## src/rtl/celement_pkg.sv

```systemverilog
// celement_pkg
//   Shared definitions for the celement_mg merge element: handshake FSM state
//   encoding, branch (source) codes, default payload width and the
//   round-robin pick used by the arbiter.
package celement_pkg;

  localparam int DEFAULT_WIDTH = 8;

  // Source codes reported on BROUT and kept in the LAST register.
  localparam logic BR_A = 1'b0;
  localparam logic BR_B = 1'b1;

  typedef enum logic [1:0] {
    IDLE  = 2'd0,
    REQ   = 2'd1,
    ACKUP = 2'd2,
    REL   = 2'd3
  } state_e;

  // Returns the source to grant given the two pending requests and the side
  // that completed the previous transfer. On a tie the side opposite LAST wins.
  // With no request pending the result is don't-care (A).
  function automatic logic rr_pick(input logic req_a, input logic req_b,
                                   input logic last);
    logic pick;
    if (req_a && req_b) begin
      pick = (last == BR_A) ? BR_B : BR_A;
    end else if (req_b) begin
      pick = BR_B;
    end else begin
      pick = BR_A;
    end
    return pick;
  endfunction

endpackage

```

## src/rtl/sc_sync.sv

```systemverilog
// sc_sync
//   STAGES-deep flop chain used to bring an asynchronous level into the CLK
//   domain. Synchronous active-high reset clears every stage. With STAGES=0
//   the input is passed straight through (caller guarantees it is already
//   synchronous).
// Ports:
//   clk  - sampling clock, rising edge
//   rst  - synchronous active-high reset
//   d    - raw input level
//   q    - synchronized level
module sc_sync #(
  parameter int STAGES = 2
) (
  input  logic clk,
  input  logic rst,
  input  logic d,
  output logic q
);

  generate
    if (STAGES == 0) begin : g_pass
      assign q = d;
      // Clock and reset have no load in the pass-through build.
      logic unused_clk_rst;
      assign unused_clk_rst = clk ^ rst;
    end else begin : g_chain
      logic [STAGES-1:0] chain_q;
      logic [STAGES-1:0] chain_d;

      always_comb begin
        chain_d[0] = d;
        for (int i = 1; i < STAGES; i++) begin
          chain_d[i] = chain_q[i-1];
        end
      end

      always_ff @(posedge clk) begin
        if (rst) begin
          chain_q <= '0;
        end else begin
          chain_q <= chain_d;
        end
      end

      assign q = chain_q[STAGES-1];
    end
  endgenerate

endmodule

```

## src/rtl/celement_mg.sv

```systemverilog
// celement_mg
//   Two-input merge element for the four-phase SEND/ACK token handshake.
//   Tokens from upstream channels A and B are forwarded onto one downstream
//   channel; the acknowledge is returned only to the granted input and BROUT
//   reports which input won. Ties are broken round-robin against LAST.
//
//   state | meaning
//   ------+---------------------------------------------------------------
//   IDLE  | no transfer open; arbitrate pending requests, grant one
//   REQ   | SENDOUT high, waiting for downstream ACKIN to rise
//   ACKUP | ACKOUTx high, waiting for the granted SENDIN to fall
//   REL   | SENDOUT low, waiting for ACKIN to fall; then CP and back to IDLE
//
// Ports:
//   CLK      - sole clock, rising edge
//   RESET    - synchronous active-high reset
//   SENDINA  - request from upstream A        DATAINA - payload A
//   ACKOUTA  - acknowledge to upstream A
//   SENDINB  - request from upstream B        DATAINB - payload B
//   ACKOUTB  - acknowledge to upstream B
//   SENDOUT  - request to downstream          DATAOUT - forwarded payload
//   BROUT    - granted source (0 = A, 1 = B)
//   ACKIN    - acknowledge from downstream
//   CP       - one-cycle pulse per completed transfer
module celement_mg
  import celement_pkg::*;
#(
  parameter int WIDTH       = DEFAULT_WIDTH,
  parameter int SYNC_STAGES = 2
) (
  input  logic             CLK,
  input  logic             RESET,
  input  logic             SENDINA,
  input  logic [WIDTH-1:0] DATAINA,
  output logic             ACKOUTA,
  input  logic             SENDINB,
  input  logic [WIDTH-1:0] DATAINB,
  output logic             ACKOUTB,
  output logic             SENDOUT,
  output logic [WIDTH-1:0] DATAOUT,
  output logic             BROUT,
  input  logic             ACKIN,
  output logic             CP
);

  // Synchronized handshake levels seen by the FSM.
  logic s_a;
  logic s_b;
  logic s_k;

  sc_sync #(.STAGES(SYNC_STAGES)) u_sync_a (
    .clk (CLK),
    .rst (RESET),
    .d   (SENDINA),
    .q   (s_a)
  );

  sc_sync #(.STAGES(SYNC_STAGES)) u_sync_b (
    .clk (CLK),
    .rst (RESET),
    .d   (SENDINB),
    .q   (s_b)
  );

  sc_sync #(.STAGES(SYNC_STAGES)) u_sync_k (
    .clk (CLK),
    .rst (RESET),
    .d   (ACKIN),
    .q   (s_k)
  );

  state_e           state_q,    state_d;
  logic             send_out_q, send_out_d;
  logic             ack_a_q,    ack_a_d;
  logic             ack_b_q,    ack_b_d;
  logic             cp_q,       cp_d;
  logic             br_q,       br_d;
  logic             last_q,     last_d;
  logic [WIDTH-1:0] data_q,     data_d;

  logic grant_b;
  logic granted_req;

  assign grant_b     = rr_pick(s_a, s_b, last_q);
  // Request level of whichever side currently owns the transfer.
  assign granted_req = (br_q == BR_B) ? s_b : s_a;

  always_comb begin
    state_d    = state_q;
    send_out_d = send_out_q;
    ack_a_d    = ack_a_q;
    ack_b_d    = ack_b_q;
    cp_d       = 1'b0;
    br_d       = br_q;
    last_d     = last_q;
    data_d     = data_q;

    case (state_q)
      IDLE: begin
        if (s_a || s_b) begin
          br_d       = grant_b;
          data_d     = (grant_b == BR_B) ? DATAINB : DATAINA;
          send_out_d = 1'b1;
          state_d    = REQ;
        end
      end

      REQ: begin
        // A withdrawn request here is a peer error; keep waiting for ACKIN.
        if (s_k) begin
          ack_a_d = (br_q == BR_A);
          ack_b_d = (br_q == BR_B);
          state_d = ACKUP;
        end
      end

      ACKUP: begin
        if (!granted_req) begin
          send_out_d = 1'b0;
          state_d    = REL;
        end
      end

      REL: begin
        if (!s_k) begin
          ack_a_d = 1'b0;
          ack_b_d = 1'b0;
          cp_d    = 1'b1;
          last_d  = br_q;
          state_d = IDLE;
        end
      end

      default: begin
        state_d = IDLE;
      end
    endcase
  end

  always_ff @(posedge CLK) begin
    if (RESET) begin
      state_q    <= IDLE;
      send_out_q <= 1'b0;
      ack_a_q    <= 1'b0;
      ack_b_q    <= 1'b0;
      cp_q       <= 1'b0;
      br_q       <= BR_A;
      // LAST starts at B so that A wins the first tie after reset.
      last_q     <= BR_B;
      data_q     <= '0;
    end else begin
      state_q    <= state_d;
      send_out_q <= send_out_d;
      ack_a_q    <= ack_a_d;
      ack_b_q    <= ack_b_d;
      cp_q       <= cp_d;
      br_q       <= br_d;
      last_q     <= last_d;
      data_q     <= data_d;
    end
  end

  // Peer protocol checks. REL only exits with ACKIN low, so ACKIN high while
  // idle means it rose there.
  always_ff @(posedge CLK) begin
    if (!RESET) begin
      assert (!(state_q == REQ && !granted_req))
        else $error("celement_mg: granted request withdrawn before ACKIN");
      assert (!(state_q == IDLE && s_k))
        else $error("celement_mg: ACKIN asserted while idle");
    end
  end

  assign SENDOUT = send_out_q;
  assign ACKOUTA = ack_a_q;
  assign ACKOUTB = ack_b_q;
  assign CP      = cp_q;
  assign BROUT   = br_q;
  assign DATAOUT = data_q;

endmodule
```

## config.mk

```make
export PLATFORM = ihp-sg13g2
export DESIGN_NAME = celement_mg
export DESIGN_NICKNAME = d
export VERILOG_FILES = /design/src/rtl/celement_pkg.sv /design/src/rtl/sc_sync.sv /design/src/rtl/celement_mg.sv
export SDC_FILE = /design/constraint.sdc
export NUM_CORES = 1
export LEC_CHECK = 0
export BUFFER_PORTS_ARGS = -buffer_cell sg13g2_buf_4
export CAP_MARGIN = 20
export CELL_PAD_IN_SITES_DETAIL_PLACEMENT = 0
export CELL_PAD_IN_SITES_GLOBAL_PLACEMENT = 1
export CORE_ASPECT_RATIO = 1.25
export CORE_UTILIZATION = 35
export DETAILED_ROUTE_END_ITERATION = 8
export GPL_ROUTABILITY_DRIVEN = 0
export MAX_ROUTING_LAYER = Metal4
export PLACE_DENSITY_LB_ADDON = 0.1
export SYNTH_ARGS = -nofsm -noshare
export SYNTH_HDL_FRONTEND = slang
export SYNTH_HIERARCHICAL = 1
export SYNTH_SLANG_ARGS = --single-unit
export TNS_END_PERCENT = 1
```

## constraint.sdc

```tcl
create_clock -name CLK -period 0.8 [get_ports CLK]
set_clock_uncertainty 0.05 [all_clocks]
set_input_delay 0.16 -clock CLK [delete_from_list [all_inputs] [get_ports CLK]]
set_output_delay 0.16 -clock CLK [all_outputs]
set_load 0.02 [all_outputs]
```

Word level (Yosys, flattened, before mapping)
Cells that the tools add are included.
{"block": "op_classes", "eq_ne": 7, "mux": 19, "n_bitwise": 3, "reduce_logical": 11}
{"op": "two-way mux 1 bit", "count": 10}
{"op": "two-way mux 2 bit", "count": 4}
{"op": "two-way mux 8 bit", "count": 1}
{"op": "case mux 2 bit (4 select lines)", "count": 1}
{"op": "inequality test 2 bit, second input constant", "count": 3}
{"op": "case mux 1 bit (2 select lines)", "count": 3}
{"op": "AND reduction 3 bit", "count": 2}
{"op": "== test 2 bit, second input constant", "count": 2}
{"op": "AND reduction 2 bit", "count": 2}
{"op": "AND reduction 4 bit", "count": 1}
{"op": "nonzero test 2 bit", "count": 2}
{"op": "inverter 1 bit", "count": 3}
{"op": "== test 2 x 1 -> 1 bit, second input constant", "count": 1}
{"op": "logical NOT 2 bit", "count": 1}
{"op": "inequality test 2 x 1 -> 1 bit, second input constant", "count": 1}
{"op": "OR reduction 2 bit", "count": 1}
{"op": "logical AND 1 bit", "count": 1}
{"op": "logical OR 1 bit", "count": 1}
{"block": "word_totals", "regBits": 22, "input_bits": 21, "out_inout_bits": 13, "elab_cells": 51}

Longest topological paths before layout
Gate-level depths: netlist of run 1.
{"block": "depth", "word_depth": 3, "ltp_mapped": 4, "ltp_nobuf": 3}

Hierarchy
The synthesis of run 1 kept the hierarchy.
{"mod": "celement_mg", "instances": 1, "cells_each": 102, "area_each_um2": 1678.2}
{"mod": "sc_sync", "instances": 3, "cells_each": 5, "area_each_um2": 123.4}

Worst setup path before layout of run 1
Ideal clock, no wire load.
{"block": "synth_timing", "path_type": "reg2reg", "from": "register state_q[1]", "to": "register data_q[0], in the netlist DATAOUT[0]", "setup_time_ps": 139, "arrival_time_ps": 603, "required_ps": 611, "slack_ps": 9, "path_stages_with_launch": 5, "period_less_slack_ps": 791, "path_cell_list": "dfrbpq_1 > or2_1 > buf_4 > a221oi_1 > a221oi_1"}
{"block": "synth_via", "elab_chain_cells": 2}
{"item": "start, declared", "line": "celement_mg.sv:72", "text": "state_e state_q, state_d;"}
{"item": "start signal, assigned", "line": "celement_mg.sv:152", "text": "state_q <= state_d;"}
{"item": "logical NOT 2 bit", "line": "celement_mg.sv:98", "text": "case (state_q)"}
{"item": "AND reduction 2 bit (no line)"}
{"item": "end signal, assigned", "line": "celement_mg.sv:159", "text": "data_q <= data_d;"}
{"item": "end, declared", "line": "celement_mg.sv:79", "text": "logic [WIDTH-1:0] data_q, data_d;"}
Every way passes these cells.
A chain may end at the register's enable or synchronous reset.

Final worst setup path of run 1
{"block": "layout_timing", "from": "register u_sync_b.g_chain.chain_q[1]", "to": "register data_q[3], in the netlist DATAOUT[3]"}
{"block": "layout_via", "elab_chain_cells": 3}
{"item": "start, declared", "line": "sc_sync.sv:27", "text": "logic [STAGES-1:0] chain_q;"}
{"item": "start signal, assigned", "line": "sc_sync.sv:41", "text": "chain_q <= chain_d;"}
{"item": "two-way mux 1 bit / logical AND 1 bit (equally long branches)", "line": "celement_pkg.sv:28, celement_pkg.sv:26"}
{"item": "two-way mux 1 bit", "line": "celement_pkg.sv:26", "text": "if (req_a && req_b) begin"}
{"item": "two-way mux 8 bit", "line": "celement_mg.sv:102", "text": "data_d = (grant_b == BR_B) ? DATAINB : DATAINA;"}
Parallel ways exist; a longest one is shown, timed or not.

==> results of run 1 <==
## power by group through the flow
stage          sequential, uW  combinational [uW]  clock, uW
2_1_floorplan            1620                 130          0
3_3_place_gp             1600                 326          0
3_5_place_dp             1600                 327          0
4_1_cts                  1580                 337        520
5_1_grt                  1590                 381        570
6_report                 1580                 348        496
## cell usage after synthesis, drive strengths merged
cell type | n | area share [%]
or2 | 2 | 0.89
nor2 | 8 | 3.2
buf | 5 | 4.1
a22oi | 2 | 1.1
mux2 | 2 | 1.8
nand3 | 2 | 0.89
nand2 | 2 | 0.89
nand3b | 1 | 0.62
nor2b | 8 | 3.5
o21ai | 11 | 4.9
nand2b | 2 | 1.2
inv | 13 | 3.6
a21oi | 3 | 1.3
tiehi | 4 | 1.4
and2 | 12 | 5.3
dfrbpq | 22 | 53
a221oi | 18 | 13
## registers in the layout (all words and copies together), names as in the netlist
signal	flops
ACKOUTA	1
u_sync_k/g_chain.chain_q	2
last_q	1
u_sync_b/g_chain.chain_q	2
DATAOUT	8
ACKOUTB	1
BROUT	1
state_q	2
SENDOUT	1
CP	1
u_sync_a/g_chain.chain_q	2
## worst max path at each step
stage,start,endpoint,slack [ps],cells past startpoint
2_1_floorplan,state_q[1],DATAOUT[0],9,4
3_3_place_gp,u_sync_b/g_chain.chain_q[1],DATAOUT[5],-60,4
3_5_place_dp,u_sync_b/g_chain.chain_q[1],DATAOUT[5],-90,4
4_1_cts,u_sync_b/g_chain.chain_q[1],DATAOUT[3],-30,4
5_1_grt,u_sync_b/g_chain.chain_q[1],DATAOUT[5],-80,5
6_report,u_sync_b/g_chain.chain_q[1],DATAOUT[3],-30,4
## worst max-delay path: cells and delay by family, from the launching register on
family / cells / cell delay [ps]
buffers and inverters: 2 / 150
flip-flops: 1 / 230
AO/OA/AOI/OAI: 2 / 280
## cells by family (layout without fill, tap and decap cells)
family | Yosys count | count (layout) | share of synthesized area [%]
AO/OA/AOI/OAI | 34 | 34 | 20.0
buffers and inverters | 18 | 81 | 7.71
flip-flops | 22 | 22 | 52.6
multiplexers | 2 | 2 | 1.77
other | 4 | 22 | 1.42
AND/OR/NAND/NOR | 37 | 37 | 16.5
## cell type report
type	instances	area (sq um)	area share (%)
multi-input combinational	73	789	26.0
timing repair buffer	61	844	27.8
clock buffer	5	72.6	2.39
tie	22	160	5.25
sequential	22	1090	35.8
clock inverter	2	10.9	0.358
inverter	13	74.4	2.45
## layer usage
metal	track usage, %	part of all wire, %	up-vias
Metal5	-	0	-
Metal4	0.201	2.8	0
Metal3	7.41	41	38
Metal2	12.9	56	430
Metal1	-	-	573
## timing repair
action                                  4_1_cts  5_1_grt
setup buffers                                 2        1
pin swaps                                     3        7
gates cloned                                  0        0
endpoints found under the setup margin       12       15
gates resized for setup                       9        7
## metrics by stage
stage / hold slack, ps / util (%)
after floorplan: 163 / -
after global placement: 200 / 50.5
after detailed placement: 199 / 50.5
after CTS: 59.8 / 52.8
after global routing: 53.7 / 53.6
final: 68.8 / 53.6
==> flow_summary.toml, run 1 <==
[yosys]
synth_area_sq_um = 2050
ys_ff_latch = 22
ys.warnings.count = 6
synthCells = 117
seq_area_frac_synth_pct = 52.6
yosysUniqueCellTypes = 23
synth.avg_cell_area_sq_um = 17.5

[layout]
fin_nets = 219
mostFrequentLayoutCells = "39 x buf_4, 22 x tiehi, 18 x a221oi_1, 16 x dfrbpq_1, 14 x buf_1"
final_cells = 198
design_area_sq_um = 3040
nFillCells = 343
final_layout_size_suffix_gt1_share_pct = 33.3
layout_commonest_cell = "buf_4"
area_growth_pct = 48.4
antenna_cells = 0

[sta]
slew_headroom_pct = 94.1
setup_viol = 6
max_freq_ghz = 1.20
rsz0062_at_grt = "yes"
fin_crit_sh_pct = 104
drv_fanout = 0
slew_violations = 0
hold_viol_final = 0
setup_slack_ps = -34.2
setup-tns-final_ps = -84.4
tightest_slew_ps = 148
finalCriticalPeriod_ps = 834

[power_and_ir_drop]
seq_power_share_pct = 65.3
switching_share_pct = 17.7
powerDensity_nw_per_um2 = 799
power.leakage_uw = 0.181
pwr-share-clk_pct = 20.4
ir_worst_vdd_uv = 6640
p_int_uw = 2000
power.switching_uw = 429
power.total_uw = 2430
pwr-share-comb_pct = 14.3

[clock_tree]
tritoncts = "built"
cts_buffers = 5
clk_pin_slew_worst_paths_ps = 50
h-tree-depth = 2
hold_buffers = 0
clock-root-buffer = "buf_4"
max-clock-path-buffers = 2
clk_latency_ps = 190
clock_sinks = 22

[floorplanning]
tap_cells = 0
core_area_sq_um = 5670
die_h_um = 121
start_util_pct = 36.1
rows = 22
ioPinCount = 34
die-area_sq_um = 12500
die_width_um = 103

[worst_setup_path]
reg2reg_to = "DATAOUT[3]"
required_ps = 810
worst-r2r-setup-slack_ps = -30
crit_arrival_ps = 850
crit-reg2reg-launch = "u_sync_b/g_chain.chain_q[1]"
cp-end-kind = "flop"
crit_slowest_cell = "dfrbpq_2"
max_stage_delay_ps = 230
reg2reg_depth = 4
worstPathMaxFanout = 8
critPathLaunchType = "flop"
worst_path_most_repeated_cell = "a221oi_1"
crit_type = "flop to flop"
crit_path_cell_trace = "inv_2, buf_8, a221oi_1, a221oi_1"

[route]
route.vias.total = 1041
wl_metal3_um = 1640
vias_per_cell = 5.26
drt_first_pass_iters = 4
drtIter0Drc = 63
wl_metal2_um = 2270
routedWlPerCell_um = 20.3
drt-total-wl_um = 4030
wl_metal4_um = 113
ant_nets = 0
drc = 0

[outcome]
status = "complete, but fails checks"
violations = "setup timing"

[placed_design]
place_ws_ps = -85.3
dp.cells = 188
dp_hpwl_um = 3190
dpl_cell_area_sq_um = 2860
port-buffer-count = 33

[worst_hold_path]
hp-class = "primary input to flop"
hold_end = "u_sync_k/g_chain.chain_q[0]"
holdPathStages = 2
hp-start = "ACKIN"

[global_route]
antenna_found_initial = 0
grt_pass1_vias = 1140
grt_usage_pct = 6.91
grt_max_degree = 9
grt_pass1_wl_um = 6570
grt-ovfl-total = 0

[flow_run]
drv_cap = 0
(Power assumes the default switching activity.)
==> inputs of run 2 (changes only) <==
==> constraint.sdc (replaced) <==
create_clock -name CLK -period 1.1 [get_ports CLK]
set_clock_uncertainty 0.05 [all_clocks]
set_input_delay 0.22 -clock CLK [delete_from_list [all_inputs] [get_ports CLK]]
set_output_delay 0.22 -clock CLK [all_outputs]
set_load 0.02 [all_outputs]
==> run 2 against run 1 <==
Effect of this change:
- the run now ends clean
- hold slack improved by 57 ps
- first-iteration DRC count fell by 3.2%
- sequential power fell by 27%
- critical endpoint unchanged
- largest cell class unchanged
==> flow_summary.toml, run 2 (synthesized netlist as in run 1, its figures left out) <==
[outcome]
status = "finished clean"

[worst_setup_path]
worstPathMaxFanout = 8
required_ps = 1120
crit_type = "flop to flop"
crit_arrival_ps = 960
crit-reg2reg-launch = "u_sync_b/g_chain.chain_q[1]"
cp-end-kind = "flop"
worst-r2r-setup-slack_ps = 160
reg2reg_to = "DATAOUT[3]"
reg2reg_depth = 4
critPathLaunchType = "flop"

[global_route]
grt_usage_pct = 6.81
grt-ovfl-total = 0
grt_pass1_wl_um = 6310
grt_max_degree = 9
grt_pass1_vias = 1022
antenna_found_initial = 0

[sta]
drv_fanout = 0
hold_viol_final = 0
tightest_slew_ps = 180
slew_violations = 0
fin_crit_sh_pct = 85.9
setup_viol = 0
max_freq_ghz = 1.06
slew_headroom_pct = 92.8
setup_slack_ps = 155
setup-tns-final_ps = 0
rsz0062_at_grt = "no"
finalCriticalPeriod_ps = 945

[route]
vias_per_cell = 5.34
drt_first_pass_iters = 4
wl_metal3_um = 1690
wl_metal2_um = 2240
ant_nets = 0
route.vias.total = 956
top_layer = "Metal4"
routedWlPerCell_um = 22.3
drt-total-wl_um = 4000
wl_metal4_um = 70
drc = 0
drtIter0Drc = 61

[power_and_ir_drop]
power.total_uw = 1720
ir_worst_vdd_uv = 3890
power.leakage_uw = 0.195
powerDensity_nw_per_um2 = 629

[floorplanning]
die-area_sq_um = 12500
die_h_um = 121
rows = 22
core_area_sq_um = 5670
tap_cells = 0
start_util_pct = 36.1
die_width_um = 103
ioPinCount = 34

[layout]
fin_nets = 200
antenna_cells = 0
mostFrequentLayoutCells = "38 x buf_4, 22 x dfrbpq_1, 22 x tiehi, 18 x a221oi_1, 13 x inv_1"
area_growth_pct = 33.1
layout_commonest_cell = "buf_4"
final_layout_size_suffix_gt1_share_pct = 25.7
largest_reg_flops = 8

[placed_design]
port-buffer-count = 33
place_ws_ps = 164
dp_hpwl_um = 3160

[clock_tree]
max-clock-path-buffers = 2
clk_latency_ps = 190
tritoncts = "built"
ctsResizeCount = 0
clk_pin_slew_worst_paths_ps = 40
clock_sinks = 22
hold_buffers = 0
clock-root-buffer = "buf_4"
cts_buffers = 5
cts_setup_buffers = 0
h-tree-depth = 2

[worst_hold_path]
hp-start = "SENDINB"
hold_end = "u_sync_b/g_chain.chain_q[0]"
holdPathStages = 2
hp-class = "primary input to flop"

[flow_run]
drv_cap = 0
[run 2: cell count changes in the layout (fill, tap and decap cells not counted)]
| cell | before | now |
|---|---|---|
| buf_2 | 4 | 2 |
| buf_4 | 39 | 38 |
| nor2b_1 | 7 | 8 |
| and2_1 | 11 | 12 |
| nor2b_2 | 1 | 0 |
| dfrbpq_1 | 16 | 22 |
| buf_1 | 14 | 7 |
| buf_8 | 9 | 0 |
| dfrbpq_2 | 6 | 0 |
| and2_2 | 1 | 0 |
[run 2: metrics by stage]
step,hold slack (ps),util (%),instances,instance area (sq um)
CTS,116,48.1,179,2730
global placement,199,46.6,172,2640
floorplan,193,-,135,2180
finish,126,48.1,179,2730
detailed placement,202,46.6,172,2640
global route,104,48.1,179,2730
[run 2: worst max-delay path by stage]
stage | from | to | slack, ps | cells past startpoint
floorplan | state_q[1] | DATAOUT[0] | 310 | 4
global placement | u_sync_b/g_chain.chain_q[1] | DATAOUT[3] | 160 | 4
detailed placement | u_sync_b/g_chain.chain_q[1] | DATAOUT[5] | 160 | 4
CTS | u_sync_b/g_chain.chain_q[1] | DATAOUT[5] | 150 | 4
global route | u_sync_b/g_chain.chain_q[1] | DATAOUT[5] | 50 | 4
finish | u_sync_b/g_chain.chain_q[1] | DATAOUT[3] | 160 | 4
[run 2: layout make-up]
cell class | count | area, sq um
clock buffers | 5 | 72.6
clock inverters | 2 | 10.9
fillers | 351 | 2940
inverters | 13 | 74.4
multi-input cells | 73 | 784
flip-flops and latches | 22 | 1080
tie cells | 22 | 160
repair buffers | 42 | 548
[run 2: routing by layer]
metal   track usage (%)  vias up
Metal2             12.7      413
Metal1                -      531
Metal4                0        0
Metal3             7.47       12
Metal5                -        -
[run 2: critical path, cell delays in order, from the launching register on]
cell	delay, ps
dfrbpq_1	270
inv_2	90
buf_2	130
a221oi_1	180
a221oi_1	100
[run 2: report_power, final]
part | switching [uW] | internal (uW) | total [uW]
clock | 186 | 173 | 359
combinational | 97.4 | 109 | 206
sequential | 20.7 | 1130 | 1150
==> inputs of run 3 (changes only) <==
--- a/config.mk
+++ b/config.mk
@@ -5,6 +5,7 @@
 export SDC_FILE = /design/constraint.sdc
 export NUM_CORES = 1
 export LEC_CHECK = 0
+export ABC_AREA = 1
 export BUFFER_PORTS_ARGS = -buffer_cell sg13g2_buf_4
 export CAP_MARGIN = 20
 export CELL_PAD_IN_SITES_DETAIL_PLACEMENT = 0
==> run 3 against run 2 <==
Effect of this change:
- fmax fell by 3.8%
- sequential share of layout area increased by 0.80 points
- combinational power rose by 5%
- sequential power hardly changed
- flip-flop and latch count unchanged
- register-to-register slack lost 40 ps
- critical path depth increased by 1
- first-iteration DRC count is 46% lower
- via count fell by 12%
- highest routed layer unchanged
- total power is 0.35% higher
==> flow_summary.toml, run 3 <==
[worst_setup_path]
crit_type = "flop to flop"
required_ps = 1120
critPathLaunchType = "flop"
crit_arrival_ps = 1000
worstPathMaxFanout = 8
cp-end-kind = "flop"

[floorplanning]
start_util_pct = 37.1
die_width_um = 102
tap_cells = 0
rows = 21
ioPinCount = 34
die_h_um = 119
die-area_sq_um = 12100
core_area_sq_um = 5260

[yosys]
ys.warnings.count = 6
seq_area_frac_synth_pct = 55.2
synthCells = 111
synth_area_sq_um = 1950
synthFlopType = "dfrbpq_1"
yosysUniqueCellTypes = 18
ys_ff_latch = 22
synth_area_leader_cell = "dfrbpq_1"
synth.avg_cell_area_sq_um = 17.6
synth_top_area_share_pct = 55.2
yosysMostFrequentCell = "dfrbpq_1"
yosys-top-cells-area = "dfrbpq_1 55%, a21oi_2 13%, nand2_1 7.8%"
netlist_top_cells_count = "22 x dfrbpq_1, 21 x nand2_1, 17 x a21oi_2"

[route]
drt_first_pass_iters = 4
vias_per_cell = 4.81
drc = 0
routedWlPerCell_um = 19.8
drtIter0Drc = 33
ant_nets = 0
route.vias.total = 837
drt-total-wl_um = 3450

[clock_tree]
cts_buffers = 5
tritoncts = "built"
clk_pin_slew_worst_paths_ps = 40
max-clock-path-buffers = 2
clock_sinks = 22
clock-root-buffer = "buf_4"
clk_latency_ps = 190
h-tree-depth = 2

[global_route]
gr-usage-metal4_pct = 0
grt_busiest_layer = "Metal2"
antenna_found_initial = 0
use_metal2_pct = 11.4
gr-usage-metal3_pct = 6.81
grt_usage_pct = 6.15
grt_max_degree = 9
grt_pass1_wl_um = 5540
grt_pass1_vias = 862
grt-ovfl-total = 0

[sta]
setup_viol = 0
slew_headroom_pct = 93.0
fin_crit_sh_pct = 89.3
tightest_slew_ps = 176
setup-tns-final_ps = 0
finalCriticalPeriod_ps = 982
hold_viol_final = 0
max_freq_ghz = 1.02
rsz0062_at_grt = "no"
setup_slack_ps = 118
drv_fanout = 0
slew_violations = 0

[placed_design]
place_ws_ps = 82.1
port-buffer-count = 33
dp_hpwl_um = 2790

[layout]
nFillCells = 324
fin_nets = 195
area_growth_pct = 36.9
seq_area_sq_um = 1080
mostFrequentLayoutCells = "38 x buf_4, 22 x dfrbpq_1, 22 x tiehi, 21 x nand2_1, 17 x a21oi_2"
layout_commonest_cell = "buf_4"
final_layout_size_suffix_gt1_share_pct = 44.3
multi_input_area_sq_um = 726
antenna_cells = 0
largest_reg_flops = 8

[power_and_ir_drop]
ir_worst_vdd_uv = 8780
powerDensity_nw_per_um2 = 644
power.leakage_uw = 0.174

[outcome]
status = "finished clean"

[worst_hold_path]
hp-class = "primary input to flop"

[flow_run]
drv_cap = 0
-- run 3: cell count changes after synthesis, moves of 5 or more --
cell,previous run,this run
inv_2,2,7
a221oi_1,18,0
inv_1,11,3
nand2_1,1,21
nor2_2,2,7
nor2b_1,8,0
a21oi_2,0,17
and2_1,12,0
-- run 3: where the power goes --
group          switching, uW  internal [uW]
Sequential              22.2           1140
Clock                    174            173
Combinational            112            105
Total                    308           1410
-- run 3: final cells by class --
type	count	area share, %
sequential	22	40.3
multi-input combinational	72	27.2
timing repair buffer	39	19.8
tie	22	5.97
inverter	12	3.60
clock buffer	5	2.72
clock inverter	2	0.407
-- run 3: per-stage QoR --
step                total power, uW  utilization [%]  hold slack [ps]  instances  instance area (sq um)
global route                   1800             50.8             87.8        174                   2670
floorplan                      1280                -              190        129                   2080
CTS                            1740             50.8              102        174                   2670
finish                         1720             50.8              110        174                   2670
global placement               1390             49.2              192        167                   2590
detailed placement             1390             49.2              195        167                   2590
-- run 3: worst paths after layout --
path	from	end	slack [ps]	cells past startpoint
worst max-delay path	state_q[0]	DATAOUT[0]	120	5
worst min-delay path	ACKIN	u_sync_k/g_chain.chain_q[0]	110	3
worst max register to register	state_q[0]	DATAOUT[0]	120	5
worst min register to register	u_sync_b/g_chain.chain_q[0]	u_sync_b/g_chain.chain_q[1]	210	2
-- run 3: critical path, cell delays in order, from the launching register on --
cell,delay (ps)
dfrbpq_1,210
nor2_2,90
nor2b_2,180
buf_2,170
o21ai_1,90
a21oi_2,60
-- run 3: cell families after synthesis --
kind of cell           count (synthesis)  synth area share, %
other                                  4                 1.49
DFF                                   22                 55.2
buffers and inverters                 13                 6.13
AOI/OAI and AO/OA                     33                 20.1
and+or+nand+nor                       39                 17.1
-- run 3: repair_timing --
action / in CTS / in global routing
endpoints found under the setup margin: 0 / 8
resized for setup: 0 / 1
hold buffers: 0 / 0
setup buffers: 0 / 0
-- run 3: layer usage --
| layer | wire length [um] | vias up |
|---|---|---|
| Metal1 | - | 485 |
| Metal2 | 1930 | 346 |
| Metal3 | 1510 | 6 |
| Metal4 | 10 | 0 |
| Metal5 | 0 | - |
